## src/rtl/bus_arbiter.sv

```systemverilog
// bus_arbiter: three-master to one-slave bus arbiter with slave-wait timeout abort.
// Define BUS_ARB_ROUND_ROBIN_EN for rotating priority instead of fixed 0 > 1 > 2.
module bus_arbiter #(
  parameter int TIMEOUT = 16
) (
  input  logic        clk,
  input  logic        rst,
  input  logic [2:0]  m_req_i,
  input  logic [2:0]  m_we_i,
  input  logic [95:0] m_addr_i,
  input  logic [95:0] m_wdata_i,
  output logic [2:0]  m_ack_o,
  output logic [31:0] m_rdata_o,
  output logic        err_o,
  output logic        s_req_o,
  output logic        s_we_o,
  output logic [31:0] s_addr_o,
  output logic [31:0] s_wdata_o,
  input  logic        s_ack_i,
  input  logic [31:0] s_rdata_i,
  output logic [1:0]  grant_o,
  output logic        busy_o
);
  typedef enum logic {IDLE, BUSY} state_t;
  localparam logic [7:0] LAST_WAIT = 8'(TIMEOUT - 1);
  state_t     r_state;
  logic [7:0] r_cnt;
  logic [2:0] w_elig;
  logic [1:0] w_win;
  logic       w_start;
  logic       w_done;
  assign w_elig = m_req_i & ~m_ack_o;
  // The ack cycle is dead for arbitration, so every transaction takes at least 3 cycles
  assign w_start = r_state == IDLE && ~|m_ack_o && |w_elig;
  assign w_done = r_state == BUSY && (s_ack_i || r_cnt == LAST_WAIT);
`ifdef BUS_ARB_ROUND_ROBIN_EN
  logic [1:0] r_last;
  logic [1:0] w_p0;
  logic [1:0] w_p1;
  logic [1:0] w_p2;
  assign w_p0 = (r_last == 2'd2) ? 2'd0 : r_last + 2'd1;
  assign w_p1 = (w_p0 == 2'd2) ? 2'd0 : w_p0 + 2'd1;
  assign w_p2 = (w_p1 == 2'd2) ? 2'd0 : w_p1 + 2'd1;
  assign w_win = w_elig[w_p0] ? w_p0 : w_elig[w_p1] ? w_p1 : w_p2;
  always_ff @(posedge clk or negedge rst) begin
    if (!rst) r_last <= 2'd2;
    else if (w_done) r_last <= grant_o;
  end
`else
  assign w_win = w_elig[0] ? 2'd0 : w_elig[1] ? 2'd1 : 2'd2;
`endif
  always_ff @(posedge clk or negedge rst) begin
    if (!rst) begin
      r_state   <= IDLE;
      r_cnt     <= '0;
      s_req_o   <= 1'b0;
      s_we_o    <= 1'b0;
      s_addr_o  <= '0;
      s_wdata_o <= '0;
      m_ack_o   <= '0;
      m_rdata_o <= '0;
      err_o     <= 1'b0;
      grant_o   <= '0;
      busy_o    <= 1'b0;
    end else begin
      m_ack_o   <= '0;
      m_rdata_o <= '0;
      err_o     <= 1'b0;
      if (w_start) begin
        r_state   <= BUSY;
        busy_o    <= 1'b1;
        s_req_o   <= 1'b1;
        s_we_o    <= m_we_i[w_win];
        s_addr_o  <= m_addr_i[{w_win, 5'd0} +: 32];
        s_wdata_o <= m_wdata_i[{w_win, 5'd0} +: 32];
        grant_o   <= w_win;
        r_cnt     <= '0;
      end else if (w_done) begin
        r_state   <= IDLE;
        busy_o    <= 1'b0;
        s_req_o   <= 1'b0;
        m_ack_o   <= 3'b001 << grant_o;
        err_o     <= ~s_ack_i;
        m_rdata_o <= (s_ack_i && !s_we_o) ? s_rdata_i : '0;
      end else if (r_state == BUSY) begin
        r_cnt <= r_cnt + 8'd1;
      end
    end
  end
endmodule

```

## config.mk

```make
export PLATFORM = ihp-sg13g2
export DESIGN_NAME = bus_arbiter
export DESIGN_NICKNAME = d
export VERILOG_FILES = /design/src/rtl/bus_arbiter.sv
export SDC_FILE = /design/constraint.sdc
export NUM_CORES = 1
export LEC_CHECK = 0
export BUFFER_PORTS_ARGS = -buffer_cell sg13g2_buf_4
export CORE_ASPECT_RATIO = 0.8
export CORE_MARGIN = 22
export CORE_UTILIZATION = 47
export CTS_CLUSTER_DIAMETER = 120
export DETAILED_ROUTE_END_ITERATION = 12
export GPL_ROUTABILITY_DRIVEN = 0
export GPL_TIMING_DRIVEN = 0
export PLACE_DENSITY_LB_ADDON = 0.05
export RECOVER_POWER = 100
export SYNTH_ARGS = -nofsm -noshare
export SYNTH_HDL_FRONTEND = slang
export SYNTH_SLANG_ARGS = --single-unit
export TNS_END_PERCENT = 5
```

## constraint.sdc

```tcl
create_clock -name clk -period 1.2 [get_ports clk]
set_clock_uncertainty 0.1 [all_clocks]
set_input_delay 0.12 -clock clk [delete_from_list [all_inputs] [get_ports clk]]
set_output_delay 0.12 -clock clk [all_outputs]
set_load 0.1 [all_outputs]
```

==> flow_metrics.py, run 1 <==
metrics = {
    "yosys": {
        "synth_area_um2": 10200,
        "synth_cell_types": 25,
        "syn_area_per_cell_um2": 15.7,
        "yosysWarnings": 1,
        "ys_ff_latch": 112,
        "synth_cells": 646,
        "syn_nets": 879,
        "yosysSeqAreaShare_pct": 54.1,
    },
    "global_route": {
        "grt_overflow": 0,
        "grt.busiest_layer": "Metal2",
        "antenna_found_initial": 0,
        "metal2_usage_pct": 43.1,
        "grt_pass1_vias": 7489,
        "grt_pass1_wl_mm": 63.8,
        "gr-usage-metal3_pct": 21.6,
        "use_metal4_pct": 1.41,
        "grt_max_degree": 17,
        "track_usage_pct": 16.0,
    },
    "final_layout": {
        "area_growth_pct": 82.7,
        "fill_cells": 628,
        "final_nets": 1442,
        "fin_cells": 1222,
        "final_cell_mix": "256 x buf_4, 134 x inv_1, 131 x a22oi_1",
        "antennaDiodeCount": 0,
        "drive_gt1_share_pct": 32.1,
        "layout_commonest_cell": "buf_4",
    },
    "timing": {
        "max_freq_mhz": 761,
        "drv_fanout": 1,
        "slew_viol_final": 0,
        "grt_setup_unrepaired": "true",
        "tightest_slew_ns": 0.487,
        "finalHoldViolCount": 0,
        "relSlewSlack_pct": 80.6,
        "fin_crit_sh_pct": 109,
        "setup_viol": 61,
        "setup_slack_ns": -0.113,
        "post-route-min-period_ns": 1.31,
    },
    "worst_setup_path": {
        "crit_path_end_kind": "flop",
        "r2r-end": "s_wdata_o[25]$_DFFE_PN0P_",
        "path_max_fanout": 8,
        "r2r_start": "m_ack_o[0]$_DFF_PN0_",
        "crit_required_ns": 1.27,
        "crit_path_start_kind": "flop",
        "worst-r2r-cell-count": 8,
        "worst_ep_arrival_time_ns": 1.38,
        "critical_path_class": "reg2reg",
        "reg2reg_slack_ns": -0.11,
    },
    "floorplan": {
        "die_x_um": 208,
        "die_y_um": 175,
        "io_pins": 338,
        "die_area_um2": 36600,
        "rows": 34,
        "core_area_um2": 21100,
        "taps": 0,
        "initial_utilization_pct": 48.1,
    },
    "min_path": {
        "hold_path_class": "in2reg",
        "hold_start": "m_addr_i[6]",
        "hold-path-endpoint": "s_addr_o[6]$_DFFE_PN0P_",
        "min_path_cells": 5,
    },
    "run": {
        "cap_violations": 0,
    },
    "clock_tree": {
        "clkSinkCount": 112,
        "clockBufferDepth": 2,
        "clockRootBuffer": "buf_8",
        "cts_max_level": 4,
        "cts_tree": "built",
        "clk_latency_ns": 0.30,
        "numCtsBuffers": 17,
        "clk_pin_slew_ns": 0.03,
    },
    "detailed_routing": {
        "drc": 0,
        "num_vias": 7819,
        "wl_mm": 47.5,
        "drtIter0Drc": 682,
        "postRouteAntennaNets": 0,
        "wire_per_inst_um": 38.9,
        "firstDrtPassIters": 5,
        "vias_per_cell": 6.40,
    },
    "placement": {
        "place_inst": 1045,
        "io_buffers": 336,
        "dp.final_hpwl_mm": 30.0,
    },
    "pwr": {
        "power_frac_clock_pct": 16.4,
        "p_switching_mw": 8.47,
        "leakage_nw": 391,
        "ir_worst_vdd_mv": 18.5,
        "swShare_pct": 41.7,
        "power.total_mw": 20.3,
        "powerDensity_nw_per_um2": 1100,
        "p_comb_share_pct": 48.2,
        "power.internal_mw": 11.9,
        "p_seq_share_pct": 35.4,
    },
    "outcome": {
        "violations": "fanout limit, setup timing",
        "status": "finished, violations left",
    },
}
[synth_stat cells]
library cell,count,area share (%)
a21oi_1,2,0.18
or2_2,1,0.11
nand3_1,1,0.089
buf_2,19,1.7
nor4_1,1,0.11
nor3_1,11,0.98
buf_8,4,0.93
nand2_1,5,0.36
nand2b_1,4,0.36
or2_1,1,0.089
nor2b_1,71,6.3
nand3b_1,1,0.13
inv_1,134,7.2
nor4_2,2,0.43
buf_1,26,1.9
nand4_1,2,0.21
xnor2_1,2,0.29
dfrbpq_1,112,54
o21ai_1,69,6.2
and3_1,3,0.38
a22oi_1,131,14
buf_4,3,0.43
nor2_1,7,0.50
mux2_1,1,0.18
and2_1,33,2.9
[metrics by stage]
| step | cell area (µm²) | hold slack, ns | worst slack, ns | utilization (%) | TNS [ns] |
|---|---|---|---|---|---|
| after global placement | 15000 | 0.170 | -0.0742 | 71.3 | -1.94 |
| after global routing | 18600 | 0.00356 | -0.177 | 88.0 | -7.42 |
| after floorplan | 10200 | 0.107 | 0.00475 | - | 0 |
| final | 18600 | 0.00891 | -0.113 | 88.0 | -2.69 |
| after CTS | 19000 | 0.000116 | -0.0687 | 89.9 | -1.29 |
| after detailed placement | 15500 | 0.171 | -0.456 | 73.5 | -18.16 |
[metal layers]
metal   vias up  wire length [µm]  share of wire (%)
Metal4       11              4580                9.6
Metal2     3828             24400                 51
Metal3      593             18400                 39
Metal1     3387                 -                  -
Metal5        -               166               0.35
[state kept, by name, indices dropped and copies added (netlist names)]
signal     flops
m_rdata_o     32
s_addr_o      32
s_wdata_o     32
r_cnt          8
m_ack_o        3
grant_o        2
err_o          1
r_state        1
s_we_o         1
[power by group through the flow]
stage	sequential, mW	clock, mW	combinational, mW
2_1_floorplan	11.0	0	1.94
3_3_place_gp	7.14	0	8.45
3_5_place_dp	7.18	0	8.77
4_1_cts	7.14	3.27	9.82
5_1_grt	7.24	3.45	10.1
6_report	7.19	3.33	9.81
[logic make-up after synthesis]
| kind of cell | after synthesis | synth area share, % |
|---|---|---|
| xor+xnor | 2 | 0.286 |
| mux | 1 | 0.179 |
| buf+inv | 186 | 12.1 |
| flops | 112 | 54.1 |
| simple gates | 143 | 13.0 |
| compound gates | 202 | 20.3 |
[timing repair]
item,4_1_cts,5_1_grt
hold buffers,129,1
gates resized for setup,74,28
setup buffers,11,4
endpoints found under the hold margin,98,1
setup endpoints to repair,69,99
pin swaps,17,27
[worst max-delay path, stage by stage (launching register included)]
cell and delay (ns):
dfrbpq_2 0.20, nor2b_1 0.07, buf_2 0.12, buf_2 0.11, buf_1 0.17, buf_8 0.13
a22oi_1 0.09, o21ai_1 0.09, a22oi_1 0.11
[final cells by class]
type | count | area (µm²) | area share, %
Timing Repair Buffer | 545 | 7400 | 39.9
Sequential cell | 112 | 5500 | 29.6
Multi-Input combinational cell | 348 | 3460 | 18.7
Clock buffer | 32 | 858 | 4.62
Inverter | 134 | 729 | 3.93
Buffer | 51 | 601 | 3.24
[how the worst max path moves through the flow]
stage                                    start                   endpoint  depth (start not counted)
after floorplan           m_ack_o[0]$_DFF_PN0_   s_addr_o[10]$_DFFE_PN0P_                          8
after global placement              m_req_i[1]  s_wdata_o[19]$_DFFE_PN0P_                          7
after detailed placement            m_req_i[0]   s_addr_o[20]$_DFFE_PN0P_                         11
after CTS                 m_ack_o[1]$_DFF_PN0_    s_addr_o[9]$_DFFE_PN0P_                          9
after global routing      m_ack_o[0]$_DFF_PN0_  s_wdata_o[27]$_DFFE_PN0P_                          8
final                     m_ack_o[0]$_DFF_PN0_  s_wdata_o[25]$_DFFE_PN0P_                          8
Note: power is estimated with default switching activity, not from simulation.
==> inputs of run 2 (changes only) <==
--- a/config.mk
+++ b/config.mk
@@ -6,7 +6,7 @@
 export NUM_CORES = 1
 export LEC_CHECK = 0
 export BUFFER_PORTS_ARGS = -buffer_cell sg13g2_buf_4
-export CORE_ASPECT_RATIO = 0.8
+export CORE_ASPECT_RATIO = 0.6
 export CORE_MARGIN = 22
 export CORE_UTILIZATION = 47
 export CTS_CLUSTER_DIAMETER = 120
==> run 2 against run 1 <==
  * The flow still finishes with violations (fanout limit, setup timing)
  * Worst setup slack got worse by 0.036 ns
  * Die area increased by 0.94%
  * Combinational power increased by 4%
  * Global-route usage about the same
  * Core utilization rose by 1.8 points
  * Hold slack got worse by 0.0030 ns
  * Critical path type unchanged
  * Critical endpoint is now s_wdata_o[2]$_DFFE_PN0P_
  * Largest cell class unchanged
==> flow_metrics.py, run 2 (synthesis gave the netlist of run 1 again) <==
metrics = {
    "detailed_routing": {
        "num_vias": 7900,
        "wl_metal3_mm": 19.1,
        "wl_mm": 47.6,
        "drc": 0,
        "top_layer": "Metal5",
        "wire_per_inst_um": 38.9,
        "drtIter0Drc": 840,
        "postRouteAntennaNets": 0,
        "wl_metal4_mm": 4.63,
        "vias_per_cell": 6.45,
        "firstDrtPassIters": 5,
        "wl_metal2_mm": 23.8,
    },
    "final_layout": {
        "antennaDiodeCount": 0,
        "drive_gt1_share_pct": 31.3,
        "final_nets": 1445,
        "multi_input_area_um2": 3460,
        "final_cell_mix": "245 x buf_4, 134 x inv_1, 131 x a22oi_1",
        "design_area_um2": 18600,
        "layout_commonest_cell": "buf_4",
        "top_regs": "m_rdata_o x32, s_addr_o x32, s_wdata_o x32",
        "seq_area_um2": 5500,
        "fill_cells": 561,
        "area_growth_pct": 83.6,
        "final_util_pct": 89.7,
    },
    "worst_setup_path": {
        "crit_required_ns": 1.25,
        "worst_ep_arrival_time_ns": 1.40,
        "crit_path_end_kind": "flop",
        "path_max_fanout": 6,
        "crit_path_start_kind": "flop",
        "critical_path_class": "reg2reg",
    },
    "global_route": {
        "antenna_found_initial": 0,
        "grt_overflow": 0,
        "track_usage_pct": 16.0,
        "grt_pass1_wl_mm": 64.3,
        "grt_max_degree": 17,
        "grt_pass1_vias": 7602,
    },
    "clock_tree": {
        "clkSinkCount": 112,
        "clk_pin_slew_ns": 0.03,
        "cts_tree": "built",
        "clockBufferDepth": 2,
        "cts_max_level": 4,
        "numCtsBuffers": 17,
        "clockRootBuffer": "buf_8",
        "clk_latency_ns": 0.30,
    },
    "timing": {
        "relSlewSlack_pct": 81.5,
        "grt_setup_unrepaired": "true",
        "setup_slack_ns": -0.150,
        "max_freq_mhz": 741,
        "finalHoldViolCount": 0,
        "tightest_slew_ns": 0.464,
        "fin_crit_sh_pct": 112,
        "setup_viol": 80,
        "tns_ns": -4.53,
        "drv_fanout": 1,
        "slew_viol_final": 0,
        "post-route-min-period_ns": 1.35,
    },
    "pwr": {
        "p_switching_mw": 8.60,
        "powerDensity_nw_per_um2": 1110,
        "p_seq_share_pct": 34.6,
        "swShare_pct": 41.5,
        "power.total_mw": 20.7,
        "power_frac_clock_pct": 16.0,
        "ir_worst_vdd_mv": 19.8,
        "leakage_nw": 379,
        "p_comb_share_pct": 49.4,
        "power.internal_mw": 12.1,
    },
    "floorplan": {
        "io_pins": 338,
        "taps": 0,
        "die_y_um": 158,
        "die_x_um": 234,
        "initial_utilization_pct": 48.9,
        "rows": 29,
        "die_area_um2": 36900,
        "core_area_um2": 20800,
    },
    "placement": {
        "io_buffers": 336,
        "place_ws_ns": -0.472,
        "place_area_um2": 15500,
        "dp.final_hpwl_mm": 30.6,
    },
    "outcome": {
        "status": "finished, violations left",
        "violations": "fanout limit, setup timing",
    },
    "min_path": {
        "hold_path_class": "in2reg",
    },
    "run": {
        "cap_violations": 0,
    },
}
-- run 2: changes by cell type in the layout (fill, tap and decap cells not counted) --
cell,before,now
and3_2,1,0
buf_1,123,129
dfrbpq_1,104,107
nor2b_1,69,70
dlygate4sd3_1,130,129
dlygate4sd2_1,0,1
buf_4,256,245
buf_2,78,79
dfrbpq_2,8,5
buf_8,20,25
buf_16,21,23
nor2b_2,2,1
and3_1,2,3
-- run 2: layout make-up --
class	instances	share of cell area [%]
plain buffers	51	3.46
clock buffers	32	4.60
inverters	134	3.91
multi-input cells	348	18.6
flip-flops and latches	112	29.5
repair buffers	548	40.0
-- run 2: per-layer routing --
layer   vias up  global-route usage, %
Metal1     3389                      -
Metal2     3906                   41.9
Metal3      586                   22.9
Metal4       19                   1.90
Metal5        -                      0
-- run 2: repair_timing --
item | CTS | global route
endpoints found under the hold margin | 97 | 0
endpoints found under the setup margin | 67 | 93
pin swaps | 23 | 37
setup buffers | 9 | 8
resized for setup | 69 | 43
hold buffers | 129 | 0
-- run 2: worst paths after layout --
check,startpoint,endpoint,slack (ns),cells after the start
min,m_req_i[0],grant_o[0]$_DFFE_PN0P_,0.006,4
max in group asynchronous,rst,s_wdata_o[18]$_DFFE_PN0P_,0.04,5
max,m_ack_o[0]$_DFF_PN0_,s_wdata_o[2]$_DFFE_PN0P_,-0.15,9
min in group asynchronous,rst,s_wdata_o[2]$_DFFE_PN0P_,0.42,3
min reg2reg,s_addr_o[30]$_DFFE_PN0P_,s_addr_o[30]$_DFFE_PN0P_,0.19,2
max reg2reg,m_ack_o[0]$_DFF_PN0_,s_wdata_o[2]$_DFFE_PN0P_,-0.15,9
-- run 2: power by group through the flow --
| stage | clock [mW] | combinational (mW) | sequential [mW] |
|---|---|---|---|
| finish | 3.32 | 10.2 | 7.17 |
| global route | 3.43 | 10.5 | 7.22 |
| CTS | 3.26 | 9.93 | 7.14 |
| detailed placement | 0 | 8.83 | 7.19 |
| global placement | 0 | 8.49 | 7.14 |
| floorplan | 0 | 1.94 | 11.0 |
-- run 2: worst max-delay path, cell delays in order, from the launching register on --
cell      delay, ns
dfrbpq_2       0.19
nor4_2         0.17
buf_8          0.11
nand2b_1       0.09
buf_8          0.10
buf_8          0.08
buf_16         0.08
buf_1          0.07
buf_2          0.09
a22oi_1        0.12
-- run 2: per-stage QoR --
step,hold WS (ns),cells
after floorplan,0.107,646
after global placement,0.170,982
after detailed placement,0.170,1047
after CTS,0.0000481,1217
after global routing,0.0135,1225
final,0.00591,1225
==> inputs of run 3 (changes only) <==
--- a/config.mk
+++ b/config.mk
@@ -15,6 +15,8 @@
 export GPL_TIMING_DRIVEN = 0
 export PLACE_DENSITY_LB_ADDON = 0.05
 export RECOVER_POWER = 100
+export SETUP_SLACK_MARGIN = 0.5
+export SLEW_MARGIN = 20
 export SYNTH_ARGS = -nofsm -noshare
 export SYNTH_HDL_FRONTEND = slang
 export SYNTH_SLANG_ARGS = --single-unit
==> run 3 against run 2 <==
  * The flow now stops in 5_1_grt
  * Synthesized cell count unchanged
  * Synthesized area unchanged
==> flow_metrics.py, run 3 <==
metrics = {
    "yosys": {
        "synth_cells": 646,
        "ys.flop_type": "dfrbpq_1",
        "synth_top_area_share_pct": 54.1,
        "yosysSeqAreaShare_pct": 54.1,
        "synth_top_area_cell": "dfrbpq_1",
        "synth_area_um2": 10200,
        "ys_ff_latch": 112,
        "yosys-top-cells-count": "134 x inv_1, 131 x a22oi_1, 112 x dfrbpq_1",
        "yosysMostFrequentCell": "inv_1",
        "yosysWarnings": 1,
        "synthTopCellsByArea": "dfrbpq_1 54%, a22oi_1 14%, inv_1 7.2%",
        "syn_nets": 879,
        "synth_cell_types": 25,
        "syn_area_per_cell_um2": 15.7,
    },
    "floorplan": {
        "die_y_um": 158,
        "die_x_um": 234,
        "initial_utilization_pct": 48.9,
        "rows": 29,
        "io_pins": 338,
    },
    "clock_tree": {
        "clockBufferDepth": 2,
        "numCtsBuffers": 17,
        "clkSinkCount": 112,
        "cts_max_level": 4,
        "clockRootBuffer": "buf_8",
    },
    "timing": {
        "crit_endpoint": "s_addr_o[6]$_DFFE_PN0P_/D",
        "worst_path_end_type": "register data pin",
    },
    "placement": {
        "io_buffers": 336,
        "dp.final_hpwl_mm": 31.2,
        "place_area_um2": 15500,
    },
    "outcome": {
        "lastStage": "5_1_grt",
        "status": "stopped before the end",
        "error_line": "[ERROR DPL-0038] Utilization greater than 100%, impossible to legalize",
    },
    "global_route": {
        "grt_max_degree": 17,
    },
}
[run 3: cell counts after synthesis]
Identical to the previous run, type by type.
[run 3: stage by stage]
| stage | instances | setup TNS [ns] | worst slack [ns] |
|---|---|---|---|
| after CTS | 1179 | -0.945 | -0.0485 |
| after detailed placement | 1044 | -21.36 | -0.516 |
| after global placement | 982 | -0.763 | -0.0410 |
| after floorplan | 646 | 0 | 0.00475 |
[run 3: kinds of logic after synthesis]
kind of cell	count (synthesis)	share of synthesized area, %
AND/OR/NAND/NOR	143	13.0
XOR/XNOR	2	0.286
buffers and inverters	186	12.1
AO/OA/AOI/OAI	202	20.3
flip-flops	112	54.1
multiplexers	1	0.179
[run 3: repair_timing]
item	CTS
resized for setup	102
setup buffers	10
endpoints found under the hold margin	94
pin swaps	36
setup endpoints to repair	264
hold buffers	93
==> inputs of run 4 (changes only) <==
--- a/config.mk
+++ b/config.mk
@@ -6,16 +6,13 @@
 export NUM_CORES = 1
 export LEC_CHECK = 0
 export BUFFER_PORTS_ARGS = -buffer_cell sg13g2_buf_4
-export CORE_ASPECT_RATIO = 0.6
 export CORE_MARGIN = 22
-export CORE_UTILIZATION = 47
-export CTS_CLUSTER_DIAMETER = 120
+export CORE_UTILIZATION = 35
 export DETAILED_ROUTE_END_ITERATION = 12
 export GPL_ROUTABILITY_DRIVEN = 0
 export GPL_TIMING_DRIVEN = 0
-export PLACE_DENSITY_LB_ADDON = 0.05
+export PLACE_DENSITY_LB_ADDON = 0.15
 export RECOVER_POWER = 100
-export SETUP_SLACK_MARGIN = 0.5
 export SLEW_MARGIN = 20
 export SYNTH_ARGS = -nofsm -noshare
 export SYNTH_HDL_FRONTEND = slang
==> run 4 against run 3 <==
  * The flow now finishes, with violations (fanout limit, setup timing)
==> flow_metrics.py, run 4 (synthesis gave the netlist of run 1 again) <==
metrics = {
    "detailed_routing": {
        "drtIter0Drc": 393,
        "postRouteAntennaNets": 0,
        "vias_per_cell": 5.43,
        "wl_metal4_um": 968,
        "wl_metal2_mm": 20.5,
        "wl_metal3_mm": 18.4,
        "wire_per_inst_um": 32.0,
        "drc": 0,
        "firstDrtPassIters": 4,
        "num_vias": 6763,
        "wl_mm": 39.8,
    },
    "global_route": {
        "grt_overflow": 0,
        "track_usage_pct": 11.4,
        "grt_pass1_wl_mm": 57.3,
        "grt_pass1_vias": 7253,
        "antenna_found_initial": 0,
        "grt_max_degree": 17,
    },
    "placement": {
        "dp.final_hpwl_mm": 29.5,
        "place_inst": 1045,
        "io_buffers": 336,
        "place_ws_ns": -0.494,
        "place_area_um2": 15500,
    },
    "floorplan": {
        "taps": 0,
        "core_area_um2": 28300,
        "die_x_um": 214,
        "rows": 44,
        "die_area_um2": 45900,
        "io_pins": 338,
        "die_y_um": 214,
        "initial_utilization_pct": 35.9,
    },
    "min_path": {
        "hold_path_class": "in2reg",
    },
    "clock_tree": {
        "cts_max_level": 4,
        "clkSinkCount": 112,
        "clockRootBuffer": "buf_8",
        "clk_pin_slew_ns": 0.03,
        "numCtsBuffers": 17,
        "clockBufferDepth": 2,
        "cts_tree": "built",
        "clk_latency_ns": 0.30,
    },
    "worst_setup_path": {
        "worst_ep_arrival_time_ns": 1.31,
        "path_max_fanout": 8,
        "crit_path_end_kind": "flop",
        "crit_path_start_kind": "flop",
        "crit_required_ns": 1.26,
        "critical_path_class": "reg2reg",
    },
    "timing": {
        "tightest_slew_ns": 0.461,
        "fin_crit_sh_pct": 104,
        "setup_slack_ns": -0.0524,
        "relSlewSlack_pct": 81.6,
        "max_freq_mhz": 798,
        "slew_viol_final": 0,
        "grt_setup_unrepaired": "true",
        "finalHoldViolCount": 0,
        "drv_fanout": 1,
        "finalHoldWorstSlack_ns": 0.0105,
        "post-route-min-period_ns": 1.25,
        "setup_viol": 38,
        "tns_ns": -1.03,
    },
    "final_layout": {
        "top_regs": "m_rdata_o x32, s_addr_o x32, s_wdata_o x32",
        "layout_commonest_cell": "buf_4",
        "final_cell_mix": "243 x buf_4, 152 x dlygate4sd3_1, 134 x inv_1",
        "fin_cells": 1246,
        "seq_area_um2": 5490,
        "final_nets": 1466,
        "antennaDiodeCount": 0,
        "multi_input_area_um2": 3460,
        "design_area_um2": 18800,
        "fill_cells": 1396,
        "area_growth_pct": 84.8,
        "drive_gt1_share_pct": 30.4,
    },
    "pwr": {
        "powerDensity_nw_per_um2": 1050,
        "leakage_nw": 787,
        "ir_worst_vdd_mv": 21.8,
    },
    "outcome": {
        "violations": "fanout limit, setup timing",
        "status": "finished, violations left",
    },
    "run": {
        "cap_violations": 0,
    },
}
run 4: worst paths after layout:
check	start	endpoint	slack (ns)	depth (start not counted)
worst min register to register	s_addr_o[30]$_DFFE_PN0P_	s_addr_o[30]$_DFFE_PN0P_	0.19	2
max in group asynchronous	rst	s_addr_o[6]$_DFFE_PN0P_	0.20	5
worst max-delay path	m_ack_o[1]$_DFF_PN0_	s_wdata_o[23]$_DFFE_PN0P_	-0.05	9
worst max register to register	m_ack_o[1]$_DFF_PN0_	s_wdata_o[23]$_DFFE_PN0P_	-0.05	9
worst min-delay path	m_wdata_i[80]	s_wdata_o[16]$_DFFE_PN0P_	0.01	5
min in group asynchronous	rst	s_addr_o[28]$_DFFE_PN0P_	0.15	2
run 4: critical path, cell delays in order, from the launching register on:
cell	delay, ns
dfrbpq_2	0.19
nor4_2	0.13
buf_4	0.13
nand2b_1	0.08
buf_8	0.10
buf_16	0.07
buf_16	0.08
buf_8	0.08
buf_16	0.07
a22oi_1	0.07
run 4: what timing repair did:
| item | in CTS | in global routing |
|---|---|---|
| resized for setup | 69 | 1 |
| pin swaps | 24 | 2 |
| setup buffers | 15 | 4 |
| setup endpoints to repair | 67 | 93 |
| hold endpoints to repair | 99 | 4 |
| hold buffers | 146 | 6 |
run 4: area by class of cell:
| class | count | share of cell area (%) |
|---|---|---|
| timing repair buffer | 570 | 40.7 |
| multi-input combinational | 348 | 18.4 |
| sequential | 112 | 29.3 |
| clock buffer | 32 | 4.57 |
| buffer | 50 | 3.15 |
| inverter | 134 | 3.89 |
run 4: where the power goes:
| part | internal [mW] | total (mW) | switching (mW) |
|---|---|---|---|
| registers | 6.70 | 7.08 | 0.384 |
| clock network | 2.14 | 3.25 | 1.12 |
| logic | 2.88 | 9.30 | 6.42 |
| total | 11.7 | 19.6 | 7.92 |
run 4: per-stage QoR:
stage          utilization [%]  total power [mW]
2_1_floorplan                -              13.0
3_3_place_gp              53.2              15.7
3_5_place_dp              54.9              16.0
4_1_cts                   68.2              20.3
5_1_grt                   66.4              20.4
6_report                  66.4              19.6
run 4: per-layer routing:
| metal | share of wire (%) | track usage [%] | vias up |
|---|---|---|---|
| Metal2 | 51 | 28.5 | 3174 |
| Metal3 | 46 | 18.3 | 154 |
| Metal4 | 2.4 | 0.166 | 4 |
| Metal1 | - | - | 3431 |
| Metal5 | 0.020 | 0 | - |
